$ cat config.mk
export PLATFORM = asap7
export DESIGN_NAME = ball_motion_ctrl_flat
export DESIGN_NICKNAME = d
export VERILOG_FILES = /design/src/rtl/ball_motion_if.sv /design/src/rtl/ball_motion_ctrl.sv /design/src/flat_wrapper.sv
export SDC_FILE = /design/constraint.sdc
export NUM_CORES = 1
export LEC_CHECK = 0
export BUFFER_PORTS_ARGS = -buffer_cell BUFx2_ASAP7_75t_R
export CAP_MARGIN = 20
export CORE_MARGIN = 1
export CORE_UTILIZATION = 60
export CORNER = BC
export CTS_CLUSTER_SIZE = 30
export DETAILED_ROUTE_END_ITERATION = 8
export PLACE_DENSITY_LB_ADDON = 0.1
export SYNTH_ARGS = -nofsm -noshare
export SYNTH_HDL_FRONTEND = slang
export SYNTH_SLANG_ARGS = --single-unit
$ cat constraint.sdc
# times in ps, capacitances in fF
create_clock -name clk -period 850 [get_ports clk]
set_input_delay 170 -clock clk [delete_from_list [all_inputs] [get_ports clk]]
set_output_delay 170 -clock clk [all_outputs]
set_load 5 [all_outputs]
$ cat src/rtl/ball_motion_if.sv
// Ball motion control bus: frame/serve/paddle inputs and ball state outputs.
// master drives the inputs; slave is the ball motion sequencer.
interface ball_motion_if;
  logic        frame_tick;
  logic        serve_req;
  logic [11:0] left_paddle_row;
  logic [11:0] right_paddle_row;
  logic [11:0] ball_center_row;
  logic [11:0] ball_center_col;
  logic [1:0]  ball_direction;
  logic        ball_active;
  logic        paddle_hit;
  logic        score_left;
  logic        score_right;

  modport master (
    output frame_tick, serve_req,
    output left_paddle_row, right_paddle_row,
    input  ball_center_row, ball_center_col,
    input  ball_direction, ball_active,
    input  paddle_hit, score_left, score_right
  );

  modport slave (
    input  frame_tick, serve_req,
    input  left_paddle_row, right_paddle_row,
    output ball_center_row, ball_center_col,
    output ball_direction, ball_active,
    output paddle_hit, score_left, score_right
  );
endinterface

$ cat src/rtl/ball_motion_ctrl.sv
// Ball serve/play/score sequencer; position moves only on frame_tick.
// Define BALL_SPEEDUP_EN to add one pixel of step per paddle hit, up to MAX_STEP.
module ball_motion_ctrl #(
  parameter int DISP_COLS        = 640,
  parameter int DISP_ROWS        = 480,
  parameter int BALL_WIDTH       = 6,
  parameter int BALL_HEIGHT      = 8,
  parameter int PADDLE_HEIGHT    = 48,
  parameter int LEFT_PADDLE_COL  = 16,
  parameter int RIGHT_PADDLE_COL = 624,
  parameter int STEP             = 2,
  parameter int SERVE_FRAMES     = 60,
  parameter int MAX_STEP         = 6
) (
  input logic          clk,
  input logic          rst_n,
  ball_motion_if.slave bus
);
  localparam int H  = BALL_HEIGHT / 2;
  localparam int W  = BALL_WIDTH / 2;
  localparam int CW = $clog2(SERVE_FRAMES + 1);
  localparam int SW = $clog2((MAX_STEP > STEP ? MAX_STEP : STEP) + 1);

  typedef logic signed [12:0] s13_t;

  localparam s13_t K_H    = s13_t'(H);
  localparam s13_t K_W    = s13_t'(W);
  localparam s13_t K_LIM  = s13_t'(PADDLE_HEIGHT / 2 + H);
  localparam s13_t K_RPC  = s13_t'(RIGHT_PADDLE_COL);
  localparam s13_t K_LPC  = s13_t'(LEFT_PADDLE_COL);
  localparam s13_t K_RMAX = s13_t'(DISP_ROWS - 1);
  localparam s13_t K_CMAX = s13_t'(DISP_COLS - 1);
  localparam s13_t K_ZERO = s13_t'(0);

  localparam logic [11:0]   ROW_C  = 12'(DISP_ROWS / 2);
  localparam logic [11:0]   COL_C  = 12'(DISP_COLS / 2);
  localparam logic [SW-1:0] STEP_I = SW'(STEP);
`ifdef BALL_SPEEDUP_EN
  localparam logic [SW-1:0] MAX_I  = SW'(MAX_STEP);
`endif

  typedef enum logic [1:0] {
    IDLE,
    SERVE,
    MOVING,
    SCORED
  } state_t;

  state_t        state_q, state_n;
  logic [11:0]   row_q, row_n;
  logic [11:0]   col_q, col_n;
  logic [1:0]    dir_q, dir_n;
  logic [CW-1:0] cnt_q, cnt_n;
  logic [SW-1:0] step_q, step_n;
  logic          act_q, act_n;
  logic          hit_q, hit_n;
  logic          sl_q, sl_n;
  logic          sr_q, sr_n;

  s13_t r, c, s, ny, nx, dr, dl;
  logic ovl_r, ovl_l, cross_r, cross_l;

  always_comb begin
    state_n = state_q;
    row_n   = row_q;
    col_n   = col_q;
    dir_n   = dir_q;
    cnt_n   = cnt_q;
    step_n  = step_q;
    hit_n   = 1'b0;
    sl_n    = 1'b0;
    sr_n    = 1'b0;

    s  = s13_t'(step_q);
    r  = s13_t'(row_q);
    c  = s13_t'(col_q);
    ny = dir_q[0] ? r + s : r - s;
    nx = dir_q[1] ? c + s : c - s;
    dr = r - s13_t'(bus.right_paddle_row);
    dl = r - s13_t'(bus.left_paddle_row);
    ovl_r = (dr <= K_LIM) && (dr >= -K_LIM);
    ovl_l = (dl <= K_LIM) && (dl >= -K_LIM);
    // leading edge crosses the paddle plane during this update
    cross_r = dir_q[1] && (c + K_W < K_RPC) && (nx + K_W >= K_RPC);
    cross_l = !dir_q[1] && (c - K_W > K_LPC) && (nx - K_W <= K_LPC);

    unique case (state_q)
      IDLE: begin
        row_n = ROW_C;
        col_n = COL_C;
        if (bus.serve_req) begin
          state_n = SERVE;
          cnt_n   = CW'(SERVE_FRAMES);
        end
      end
      SERVE: begin
        if (bus.frame_tick) begin
          if (cnt_q == CW'(1)) begin
            state_n = MOVING;
            cnt_n   = '0;
          end else begin
            cnt_n = cnt_q - CW'(1);
          end
        end
      end
      MOVING: begin
        if (bus.frame_tick) begin
          if (dir_q[0] && (ny + K_H >= K_RMAX)) begin
            row_n    = 12'(DISP_ROWS - 1 - H);
            dir_n[0] = 1'b0;
          end else if (!dir_q[0] && (ny - K_H <= K_ZERO)) begin
            row_n    = 12'(H);
            dir_n[0] = 1'b1;
          end else begin
            row_n = ny[11:0];
          end

          if (cross_r && ovl_r) begin
            col_n    = 12'(RIGHT_PADDLE_COL - 1 - W);
            dir_n[1] = 1'b0;
            hit_n    = 1'b1;
          end else if (cross_l && ovl_l) begin
            col_n    = 12'(LEFT_PADDLE_COL + 1 + W);
            dir_n[1] = 1'b1;
            hit_n    = 1'b1;
          end else if (dir_q[1] && (nx + K_W >= K_CMAX)) begin
            sl_n    = 1'b1;
            state_n = SCORED;
            row_n   = ROW_C;
            col_n   = COL_C;
          end else if (!dir_q[1] && (nx - K_W <= K_ZERO)) begin
            sr_n    = 1'b1;
            state_n = SCORED;
            row_n   = ROW_C;
            col_n   = COL_C;
          end else begin
            col_n = nx[11:0];
          end
        end
      end
      SCORED: begin
        row_n   = ROW_C;
        col_n   = COL_C;
        step_n  = STEP_I;
        // serve toward the player who missed
        dir_n   = sl_q ? 2'b11 : 2'b01;
        state_n = IDLE;
      end
      default: state_n = IDLE;
    endcase

`ifdef BALL_SPEEDUP_EN
    if (hit_n && (step_q < MAX_I)) step_n = step_q + SW'(1);
`endif

    act_n = (state_n == MOVING);
  end

  always_ff @(posedge clk or negedge rst_n) begin
    if (!rst_n) begin
      state_q <= IDLE;
      row_q   <= ROW_C;
      col_q   <= COL_C;
      dir_q   <= 2'b11;
      cnt_q   <= '0;
      step_q  <= STEP_I;
      act_q   <= 1'b0;
      hit_q   <= 1'b0;
      sl_q    <= 1'b0;
      sr_q    <= 1'b0;
    end else begin
      state_q <= state_n;
      row_q   <= row_n;
      col_q   <= col_n;
      dir_q   <= dir_n;
      cnt_q   <= cnt_n;
      step_q  <= step_n;
      act_q   <= act_n;
      hit_q   <= hit_n;
      sl_q    <= sl_n;
      sr_q    <= sr_n;
    end
  end

  assign bus.ball_center_row = row_q;
  assign bus.ball_center_col = col_q;
  assign bus.ball_direction  = dir_q;
  assign bus.ball_active     = act_q;
  assign bus.paddle_hit      = hit_q;
  assign bus.score_left      = sl_q;
  assign bus.score_right     = sr_q;
endmodule

$ cat src/flat_wrapper.sv
// flat-port wrapper written by rule: the top's interface ports become plain ports
module ball_motion_ctrl_flat 
#(
  parameter int DISP_COLS        = 640,
  parameter int DISP_ROWS        = 480,
  parameter int BALL_WIDTH       = 6,
  parameter int BALL_HEIGHT      = 8,
  parameter int PADDLE_HEIGHT    = 48,
  parameter int LEFT_PADDLE_COL  = 16,
  parameter int RIGHT_PADDLE_COL = 624,
  parameter int STEP             = 2,
  parameter int SERVE_FRAMES     = 60,
  parameter int MAX_STEP         = 6
)
  (clk, rst_n, bus_frame_tick, bus_serve_req, bus_left_paddle_row, bus_right_paddle_row, bus_ball_center_row, bus_ball_center_col, bus_ball_direction, bus_ball_active, bus_paddle_hit, bus_score_left, bus_score_right);
  ball_motion_if bus_i ();
  input logic clk;
  input logic rst_n;
  input wire logic [$bits(bus_i.frame_tick)-1:0] bus_frame_tick;
  input wire logic [$bits(bus_i.serve_req)-1:0] bus_serve_req;
  input wire logic [$bits(bus_i.left_paddle_row)-1:0] bus_left_paddle_row;
  input wire logic [$bits(bus_i.right_paddle_row)-1:0] bus_right_paddle_row;
  output wire logic [$bits(bus_i.ball_center_row)-1:0] bus_ball_center_row;
  output wire logic [$bits(bus_i.ball_center_col)-1:0] bus_ball_center_col;
  output wire logic [$bits(bus_i.ball_direction)-1:0] bus_ball_direction;
  output wire logic [$bits(bus_i.ball_active)-1:0] bus_ball_active;
  output wire logic [$bits(bus_i.paddle_hit)-1:0] bus_paddle_hit;
  output wire logic [$bits(bus_i.score_left)-1:0] bus_score_left;
  output wire logic [$bits(bus_i.score_right)-1:0] bus_score_right;
  assign bus_i.frame_tick = bus_frame_tick;
  assign bus_i.serve_req = bus_serve_req;
  assign bus_i.left_paddle_row = bus_left_paddle_row;
  assign bus_i.right_paddle_row = bus_right_paddle_row;
  assign bus_ball_center_row = bus_i.ball_center_row;
  assign bus_ball_center_col = bus_i.ball_center_col;
  assign bus_ball_direction = bus_i.ball_direction;
  assign bus_ball_active = bus_i.ball_active;
  assign bus_paddle_hit = bus_i.paddle_hit;
  assign bus_score_left = bus_i.score_left;
  assign bus_score_right = bus_i.score_right;
  ball_motion_ctrl #(.DISP_COLS(DISP_COLS), .DISP_ROWS(DISP_ROWS), .BALL_WIDTH(BALL_WIDTH), .BALL_HEIGHT(BALL_HEIGHT), .PADDLE_HEIGHT(PADDLE_HEIGHT), .LEFT_PADDLE_COL(LEFT_PADDLE_COL), .RIGHT_PADDLE_COL(RIGHT_PADDLE_COL), .STEP(STEP), .SERVE_FRAMES(SERVE_FRAMES), .MAX_STEP(MAX_STEP)) u_core (.clk(clk), .rst_n(rst_n), .bus(bus_i));
endmodule
==> results.toml, run 1 <==
[job]
drv_cap = 0

[synthesis]
yosysTopAreaCellShare = 0.1966
syn_avg_cell_area_sq_um = 0.1241
synthTopCellsByArea = "DFFASRHQNx1 20%, XNOR2x2 12%, AO21x1 5.2%"
async_reset_ff_frac = 1.000
syn-cell-area_sq_um = 71.34
synth_ff_type = "DFFASRHQNx1"
synth-seq-cells = 37
syn_inst = 575
ys_types = 46
yosysSeqAreaShare = 0.1966
synth_area_leader_cell = "DFFASRHQNx1"
ys_warn_count = 1

[sta]
fin_skew_ps = 3.240
slew_headroom = 0.3586
period_share = 0.5941
rsz0062_at_grt = "false"
worst_slack_ps = 345.0
drv_slew = 0
report.final.setup_viol = 0
fin_tns_setup_ps = 0
finalHoldViolations = 0
worst_pin_slew_ps = 205.3
finalCriticalPeriod_ps = 505.0
fmax_mhz = 1980

[pwr]
vdd_ir_drop_max_uv = 1370
p_comb_frac = 0.347
seqPwrFrac = 0.374
p_clk_frac = 0.279
sw_frac_of_total = 0.3378
cellInternalPower_mw = 0.1008
p_sw_mw = 0.05142
power.density_nw_per_um2 = 1977
p_leak_nw = 51.05

[setup_path]
crit_buf_inv = 1
path_cells = "INVx1 > OA21x2 > AOI21x1 > FAx1 > XNOR2x2 > XNOR2x2 > OR4x1 > OR4x1 > OR3x1 > AO21x1 > AO21x1 > AND2x2 > AOI22x1"
cp_top_family = "simple AND/OR/NAND/NOR gates"
rrSetupSlack_ps = 345
worst_ep_required_time_ps = 877
cp-start-kind = "flop"
worst_path_largest_cell_delay_ps = 94
crit_fanout = 18
path_class = "flop to flop"
crit_path_start = "u_core.bus.ball_direction[0]$_DFFE_PN1P_"
end_kind = "flop"
r2r_start = "u_core.bus.ball_direction[0]$_DFFE_PN1P_"
crit_slowest_cell = "DFFASRHQNx1"
critPathCapture = "u_core.bus.ball_center_row[7]$_DFFE_PN1P_"
cp_num_cells = 13
cp.arrival_ps = 532
r2r_cells = 13
regToRegEndpoint = "u_core.bus.ball_center_row[7]$_DFFE_PN1P_"

[min_path]
hp-start = "u_core.cnt_q[0]$_DFFE_PN0P_"
hold_path.class = "flop to flop"

[routing]
first_iter_violations = 147
antenna_left = 0
viasPerCell = 7.820
drc_errors = 0
avgRoutedWirePerCell_um = 2.054
dr_total_vias = 5599
drt-total-wl_um = 1471
firstDrtPassIters = 4

[die]
die-area_sq_um = 166.5
start_util = 0.6086
die_w_um = 12.90
die_h_um = 12.90
rows = 40
coreArea_sq_um = 117.2
io_pins = 58

[placed_design]
pre_cts_slack_ps = 339.0
place_congestion = 0.5775
io_buffers = 56
hpwl_um = 1147

[cts]
cts_max_level = 2
cts-root-buf = "BUFx4"
cts.clk_slew.worst_paths_ps = 17
cts_tree = "done"
clk_path_buf_depth = 2
cts_hold_buf = 0
clkLatencyLatePin_ps = 42
cts_setup_buffers = 0
cts_made_buffers = 5
post_cts_resized = 0
numClockSinks = 37

[finish]
final_cell_mix = "56 x BUFx2, 54 x XNOR2x2, 48 x INVx1"
finalNetCount = 668
areaGrowthSynthToFinish_pct = 7.930
antennaDiodeCount = 0
final_common_cell = "BUFx2"
post-route-util = 0.6568
drive_gt1_frac = 0.3742
n_fill_cell = 672

[global_routing]
grt_pass1_wl_um = 2401
grt_usage = 0.1085
grt-ovfl-total = 0
grt_pass1_vias = 5307
grt_max_degree = 38

[status]
status = "complete, no violations"
## metrics by stage
step | power (mW) | instances | area (sq um) | hold WS [ps]
floorplan | 0.1016 | 611 | 72.91 | 41.59
global placement | 0.1101 | 709 | 76.22 | 43.88
detailed placement | 0.1108 | 709 | 76.22 | 44.03
CTS | 0.1526 | 716 | 77.00 | 44.21
global route | 0.1569 | 716 | 77.00 | 45.24
finish | 0.1522 | 716 | 77.00 | 44.27
## worst register-to-register path, stage delays in order (launching register included)
cell,delay (ps)
DFFASRHQNx1,94
INVx1,70
OA21x2,28
AOI21x1,9
FAx1,39
XNOR2x2,33
XNOR2x2,30
OR4x1,31
OR4x1,37
OR3x1,24
AO21x1,15
AO21x1,37
AND2x2,31
AOI22x1,12
## synth_stat cells, drive strengths merged, types with 2 or more instances
cell / instances
OA21: 16
NOR2: 26
AOI21: 10
BUF: 38
AO22: 3
AND2: 27
XOR2: 21
OAI21: 18
OA211: 9
AO32: 13
MAJ: 14
OR4: 18
AO21: 43
OR2: 22
INV: 49
NAND2: 16
AND5: 8
OR5: 5
AOI22: 6
OR3: 23
OAI22: 9
NOR3: 4
AND4: 25
FA: 4
AOI221: 2
DFFASRHQN: 37
AOI211: 7
AND3: 32
OA22: 4
XNOR2: 56
AO221: 2
## how the worst min path moves through the flow
stage                                  endpoint  slack [ps]  cells past startpoint
floorplan           u_core.cnt_q[0]$_DFFE_PN0P_          42                      1
global placement    u_core.cnt_q[0]$_DFFE_PN0P_          44                      1
detailed placement  u_core.cnt_q[0]$_DFFE_PN0P_          44                      1
CTS                 u_core.cnt_q[0]$_DFFE_PN0P_          44                      1
global route        u_core.cnt_q[0]$_DFFE_PN0P_          45                      1
finish              u_core.cnt_q[0]$_DFFE_PN0P_          44                      1
## power groups by stage
| stage | Sequential (mW) | Clock [mW] | Combinational [mW] |
|---|---|---|---|
| after global routing | 0.0573 | 0.0446 | 0.0550 |
| after floorplan | 0.0571 | 0 | 0.0446 |
| after detailed placement | 0.0582 | 0 | 0.0525 |
| final | 0.0569 | 0.0425 | 0.0528 |
| after global placement | 0.0581 | 0 | 0.0519 |
| after CTS | 0.0570 | 0.0429 | 0.0527 |
## cells by family after synthesis
| family | after synthesis | share of synthesized area |
|---|---|---|
| buffers and inverters | 87 | 0.07378 |
| adders and majority gates | 18 | 0.03720 |
| xor gates and xnor gates | 77 | 0.1735 |
| and+or+nand+nor | 207 | 0.2739 |
| other | 2 | 0.001226 |
| AOI/OAI and AO/OA | 147 | 0.2438 |
| DFF | 37 | 0.1966 |
## flip-flops by register name (all words and copies together), names as in the netlist
| signal | flops |
|---|---|
| u_core.bus.score_left | 1 |
| u_core.state_q | 2 |
| u_core.cnt_q | 6 |
| u_core.bus.score_right | 1 |
| u_core.bus.ball_active | 1 |
| u_core.bus.ball_center_row | 12 |
| u_core.bus.ball_direction | 2 |
| u_core.bus.paddle_hit | 1 |
| u_core.bus.ball_center_col | 11 |
## layer usage
layer | vias to the layer above | GRT usage | share of wire | routed length [um]
M1 | 2134 | - | - | -
M2 | 3086 | 0.2566 | 0.37 | 548
M3 | 337 | 0.2292 | 0.51 | 745
M4 | 42 | 0.01852 | 0.097 | 143
M5 | 0 | 0.02236 | 0.022 | 33
M6 | 0 | 0 | 0 | 0
M7 | - | 0 | 0 | 0
## layout make-up
type | instances | area, sq um | area share
multi-input cells | 449 | 51.96 | 0.6749
flip-flops and latches | 37 | 14.03 | 0.1822
repair buffers | 56 | 4.082 | 0.05302
well taps | 80 | 2.333 | 0.03030
inverters | 49 | 2.158 | 0.02802
tie cells | 38 | 1.662 | 0.02159
clock buffers | 6 | 0.6853 | 0.008900
clock inverters | 1 | 0.08748 | 0.001136
Power figures use the tool's default switching activity.
==> run 2, diff against run 1 <==
- ABC_AREA: not set -> 1
- CORE_UTILIZATION: 60 -> 56
- clock period: 850 -> 440 ps (I/O delays scaled with it)
==> results.toml, run 2 <==
[sta]
period_share = 0.8753
worst_pin_slew_ps = 170.2
finalHoldViolations = 0
fin_tns_setup_ps = 0
slew_headroom = 0.4680
fmax_mhz = 2597
report.final.setup_viol = 0
rsz0062_at_grt = "false"
finalCriticalPeriod_ps = 385.1
drv_slew = 0
fin_skew_ps = 2.938

[setup_path]
cp.arrival_ps = 414
end_kind = "flop"
rrSetupSlack_ps = 55
worst_ep_required_time_ps = 469
cp-start-kind = "flop"
crit_fanout = 10
path_class = "flop to flop"

[cts]
cts_setup_buffers = 0
cts_max_level = 2
numClockSinks = 37
cts_tree = "done"
cts_hold_buf = 0
clkLatencyLatePin_ps = 43
cts-root-buf = "BUFx4"
post_cts_resized = 0
cts.clk_slew.worst_paths_ps = 18
cts_made_buffers = 5
clk_path_buf_depth = 2

[synthesis]
synthTopCellsByArea = "DFFASRHQNx1 17%, NAND2x1 11%, NOR2x1 8.6%"
ys_warn_count = 1
synth_area_leader_cell = "DFFASRHQNx1"
ys_top_cells_by_count = "125 x INVx1, 106 x NAND2x1, 81 x NOR2x1"
syn-cell-area_sq_um = 82.81
synth-seq-cells = 37
yosysTopAreaCellShare = 0.1694
yosysSeqAreaShare = 0.1694
async_reset_ff_frac = 1.000
ys_types = 40
synth_most_common_cell = "INVx1"
syn_inst = 729
synth_ff_type = "DFFASRHQNx1"
syn_avg_cell_area_sq_um = 0.1136

[routing]
viasPerCell = 6.637
dr_total_vias = 5987
first_iter_violations = 78
antenna_left = 0
drt-total-wl_um = 1611
avgRoutedWirePerCell_um = 1.786
drc_errors = 0
firstDrtPassIters = 3

[placed_design]
io_buffers = 56
place_congestion = 0.5858
hpwl_um = 1372
dp_cells = 894

[min_path]
hold_path.class = "flop to flop"

[die]
start_util = 0.5763
die-area_sq_um = 200.5
rows = 44
coreArea_sq_um = 143.7
die_w_um = 14.16
io_pins = 58
die_h_um = 14.16

[finish]
finalNetCount = 845
final_cell_mix = "125 x INVx1, 106 x NAND2x1, 81 x NOR2x1"
final_common_cell = "INVx1"
largest_register_ffs = 12
fin_cells = 902
drive_gt1_frac = 0.2740
antennaDiodeCount = 0
n_fill_cell = 813
areaGrowthSynthToFinish_pct = 9.296

[global_routing]
grt_max_degree = 38
grt_pass1_vias = 5771
grt-ovfl-total = 0
grt_pass1_wl_um = 2650
grt_usage = 0.1020

[pwr]
power.density_nw_per_um2 = 8329
p_leak_nw = 58.99
vdd_ir_drop_max_uv = 3249

[status]
status = "complete, no violations"

[job]
drv_cap = 0
-- run 2: cell types whose count changed after synthesis, sizes merged, moves of 21 or more --
cell	delta
NOR2	+56
OR3	-21
AND4	-21
INV	+81
XOR2	+23
NAND3	+24
NAND2	+93
AOI21	+41
OAI21	+41
-- run 2: per-layer routing --
layer	up-vias	global-route usage	wire length (um)
M6	0	0	0
M4	37	0.01430	128
M7	-	0	0
M3	238	0.2251	837
M5	0	0.01786	34
M2	3303	0.2328	611
M1	2409	-	-
-- run 2: cell families (layout without fill, tap and decap cells) --
| logic type | Yosys count | count (layout) | share of synthesized area |
|---|---|---|---|
| AND/OR/NAND/NOR | 280 | 280 | 0.3301 |
| other | 2 | 38 | 0.001056 |
| buffers and inverters | 151 | 200 | 0.09313 |
| XOR/XNOR | 82 | 82 | 0.1588 |
| flip-flops | 37 | 37 | 0.1694 |
| AO/OA/AOI/OAI | 165 | 165 | 0.2250 |
| adder cells (fa/ha/maj) | 12 | 12 | 0.02254 |
-- run 2: power breakdown --
group / internal [mW] / total, mW / switching, mW / leakage [nW]
clock network: 0.0401 / 0.0866 / 0.0465 / 0.647
registers: 0.109 / 0.122 / 0.0127 / 4.06
logic: 0.220 / 0.546 / 0.326 / 54.3
total: 0.369 / 0.754 / 0.385 / 59.0
-- run 2: worst paths after layout --
path / startpoint / endpoint / depth (start not counted)
setup / recovery: u_core.bus.ball_center_col[1]$_DFFE_PN0P_ / u_core.bus.ball_center_row[2]$_DFFE_PN0P_ / 18
hold / removal: u_core.cnt_q[3]$_DFFE_PN0P_ / u_core.cnt_q[3]$_DFFE_PN0P_ / 1
setup reg to reg: u_core.bus.ball_center_col[1]$_DFFE_PN0P_ / u_core.bus.ball_center_row[2]$_DFFE_PN0P_ / 18
hold reg to reg: u_core.cnt_q[3]$_DFFE_PN0P_ / u_core.cnt_q[3]$_DFFE_PN0P_ / 1
max in group asynchronous: rst_n / u_core.bus.ball_center_row[5]$_DFFE_PN1P_ / 1
min in group asynchronous: rst_n / u_core.bus.ball_center_row[8]$_DFFE_PN0P_ / 1
-- run 2: final cells by class --
class	instances	area [sq um]	area share
Tap cell	88	2.566	0.02835
Clock inverter	2	0.1604	0.001772
Timing Repair Buffer	62	4.607	0.05090
Clock buffer	6	0.6853	0.007571
Sequential cell	37	14.03	0.1550
Inverter	130	5.817	0.06427
Tie cell	38	1.662	0.01836
Multi-Input combinational cell	539	60.99	0.6738
-- run 2: critical path, cell delays in order (launching register included) --
cell	delay, ps
DFFASRHQNx1	58
INVx1	32
FAx1	28
INVx1	19
NAND3x1	10
OAI21x1	14
XNOR2x2	33
INVx3	10
NOR2x1	13
NAND2x1	11
NOR2x1	12
INVx2	7
OAI21x1	12
NAND2x2	13
OAI21x1	20
NOR2x2	33
INVx5	12
AO21x1	19
OAI21x1	9
-- run 2: stage by stage --
stage | instance area [sq um] | worst slack (ps) | util | total power, mW | hold slack, ps
floorplan | 84.39 | 43.98 | - | 0.6345 | 35.95
finish | 90.51 | 54.87 | 0.6299 | 0.7539 | 38.20
CTS | 90.51 | 56.68 | 0.6299 | 0.7567 | 38.39
global placement | 89.67 | 59.66 | 0.6240 | 0.6658 | 37.18
global route | 90.51 | 40.89 | 0.6299 | 0.7840 | 40.01
detailed placement | 89.67 | 57.56 | 0.6240 | 0.6704 | 38.28
==> run 3, diff against run 2 <==
--- a/config.mk
+++ b/config.mk
@@ -8,3 +8,3 @@
 export ABC_AREA = 1
-export BUFFER_PORTS_ARGS = -buffer_cell BUFx2_ASAP7_75t_R
+export BUFFER_PORTS_ARGS = -buffer_cell BUFx4_ASAP7_75t_R
 export CAP_MARGIN = 20
--- a/constraint.sdc
+++ b/constraint.sdc
@@ -4,2 +4,2 @@
 set_output_delay 88 -clock clk [all_outputs]
-set_load 5 [all_outputs]
+set_load 0.5 [all_outputs]
==> results.toml, run 3 (synthesized netlist as in run 2, its figures left out) <==
[pwr]
p_sw_mw = 0.3812
seqPwrFrac = 0.156
fin_total_pwr_mw = 0.7757
p_comb_frac = 0.707
p_clk_frac = 0.137
p_leak_nw = 61.59
cellInternalPower_mw = 0.3944
vdd_ir_drop_max_uv = 3795
sw_frac_of_total = 0.4915
power.density_nw_per_um2 = 8400

[placed_design]
hpwl_um = 1377
dp_cells = 894
io_buffers = 56
place_congestion = 0.5873
pre_cts_slack_ps = 56.44

[finish]
fin_cells = 902
post-route-util = 0.6427
areaGrowthSynthToFinish_pct = 11.51
largest_register_ffs = 12
finalNetCount = 845
drive_gt1_frac = 0.2740
final_common_cell = "INVx1"
final_cell_mix = "125 x INVx1, 106 x NAND2x1, 81 x NOR2x1"
antennaDiodeCount = 0

[sta]
drv_slew = 0
slew_headroom = 0.4722
worst_slack_ps = 55.99
report.final.setup_viol = 0
worst_pin_slew_ps = 168.9
fin_skew_ps = 2.938
finalCriticalPeriod_ps = 384.0
fmax_mhz = 2604
finalHoldViolations = 0
fin_tns_setup_ps = 0
rsz0062_at_grt = "false"
period_share = 0.8728

[routing]
dr_total_vias = 6030
first_iter_violations = 46
avgRoutedWirePerCell_um = 1.799
drt-total-wl_um = 1623
drc_errors = 0
antenna_left = 0
firstDrtPassIters = 3
viasPerCell = 6.685

[job]
drv_cap = 0

[setup_path]
cp_common_cell = "OAI21x1"
path_class = "flop to flop"
path_cells = "BUFx3 > FAx1 > INVx1 > NAND3x1 > OAI21x1 > XNOR2x2 > INVx3 > NOR2x1 > NAND2x1 > NOR2x1 > INVx2 > OAI21x1 > NAND2x2 > OAI21x1 > NOR2x2 > INVx5 > AO21x1 > OAI21x1"
rrSetupSlack_ps = 56
crit_fanout = 26
worst_path_largest_cell_delay_ps = 40
end_kind = "flop"
cp.arrival_ps = 414
worst_ep_required_time_ps = 470
cp-start-kind = "flop"
crit_slowest_cell = "DFFASRHQNx1"

[die]
coreArea_sq_um = 143.7
start_util = 0.5763
die-area_sq_um = 200.5
rows = 44
die_w_um = 14.16
io_pins = 58
die_h_um = 14.16

[cts]
clk_path_buf_depth = 2
post_cts_resized = 0
cts_setup_buffers = 0
cts_made_buffers = 5
cts-root-buf = "BUFx4"
cts.clk_slew.worst_paths_ps = 18
cts_max_level = 2
numClockSinks = 37
cts_hold_buf = 0
cts_tree = "done"
clkLatencyLatePin_ps = 43

[min_path]
hold_path.class = "flop to flop"

[global_routing]
grt-ovfl-total = 0
grt_usage = 0.1019
grt_max_degree = 38
grt_pass1_wl_um = 2631
grt_pass1_vias = 5745

[status]
status = "complete, no violations"
==> run 3: cell count changes in the layout (fill, tap and decap cells not counted) <==
cell and change:
BUFx4 +56, BUFx2 -55, BUFx12 +2, BUFx8 -1, INVx3 -1, INVx4 -1
==> run 3: metrics by stage <==
| step | cell area (sq um) | hold slack [ps] |
|---|---|---|
| global placement | 91.30 | 37.09 |
| CTS | 92.35 | 38.11 |
| finish | 92.35 | 37.95 |
| global route | 92.35 | 39.37 |
| floorplan | 84.39 | 35.95 |
| detailed placement | 91.30 | 37.95 |
==> run 3: layout make-up <==
type	instances	area (sq um)
Fill cell	800	51.35
Tap cell	88	2.566
Multi-Input combinational cell	539	60.99
Inverter	130	5.817
Sequential cell	37	14.03
Tie cell	38	1.662
Clock buffer	8	1.050
Timing Repair Buffer	62	6.240
==> run 3: power groups by stage <==
stage | combinational (mW) | sequential (mW) | clock, mW
after global placement | 0.542 | 0.124 | 0
final | 0.548 | 0.121 | 0.106
after floorplan | 0.506 | 0.124 | 0
after global routing | 0.570 | 0.122 | 0.111
after detailed placement | 0.547 | 0.124 | 0
after CTS | 0.549 | 0.122 | 0.107
==> run 3: final timing paths <==
path	start	to	depth (start not counted)
worst max-delay path	u_core.bus.ball_direction[1]$_DFFE_PN1P_	u_core.bus.ball_center_row[2]$_DFFE_PN0P_	18
worst min-delay path	u_core.cnt_q[3]$_DFFE_PN0P_	u_core.cnt_q[3]$_DFFE_PN0P_	1
worst max register to register	u_core.bus.ball_direction[1]$_DFFE_PN1P_	u_core.bus.ball_center_row[2]$_DFFE_PN0P_	18
worst min register to register	u_core.cnt_q[3]$_DFFE_PN0P_	u_core.cnt_q[3]$_DFFE_PN0P_	1
max in group asynchronous	rst_n	u_core.bus.ball_center_row[5]$_DFFE_PN1P_	1
min in group asynchronous	rst_n	u_core.bus.ball_center_row[3]$_DFFE_PN0P_	1
==> run 3: worst max-delay path: cells and delay by family (launching register included) <==
family	cells	cell delay [ps]
AOI/OAI and AO/OA	5	73
and+or+nand+nor	6	100
adders and majority gates	1	36
DFF	1	40
xor gates and xnor gates	1	26
buffers and inverters	5	78
==> run 3: layer usage <==
metal  vias up  wire length (um)  track usage
M4          41               129      0.01873
M5           0                37      0.01976
M7           -                 0            0
M2        3327               625       0.2317
M6           0                 0            0
M3         254               830       0.2206
M1        2408                 -            -
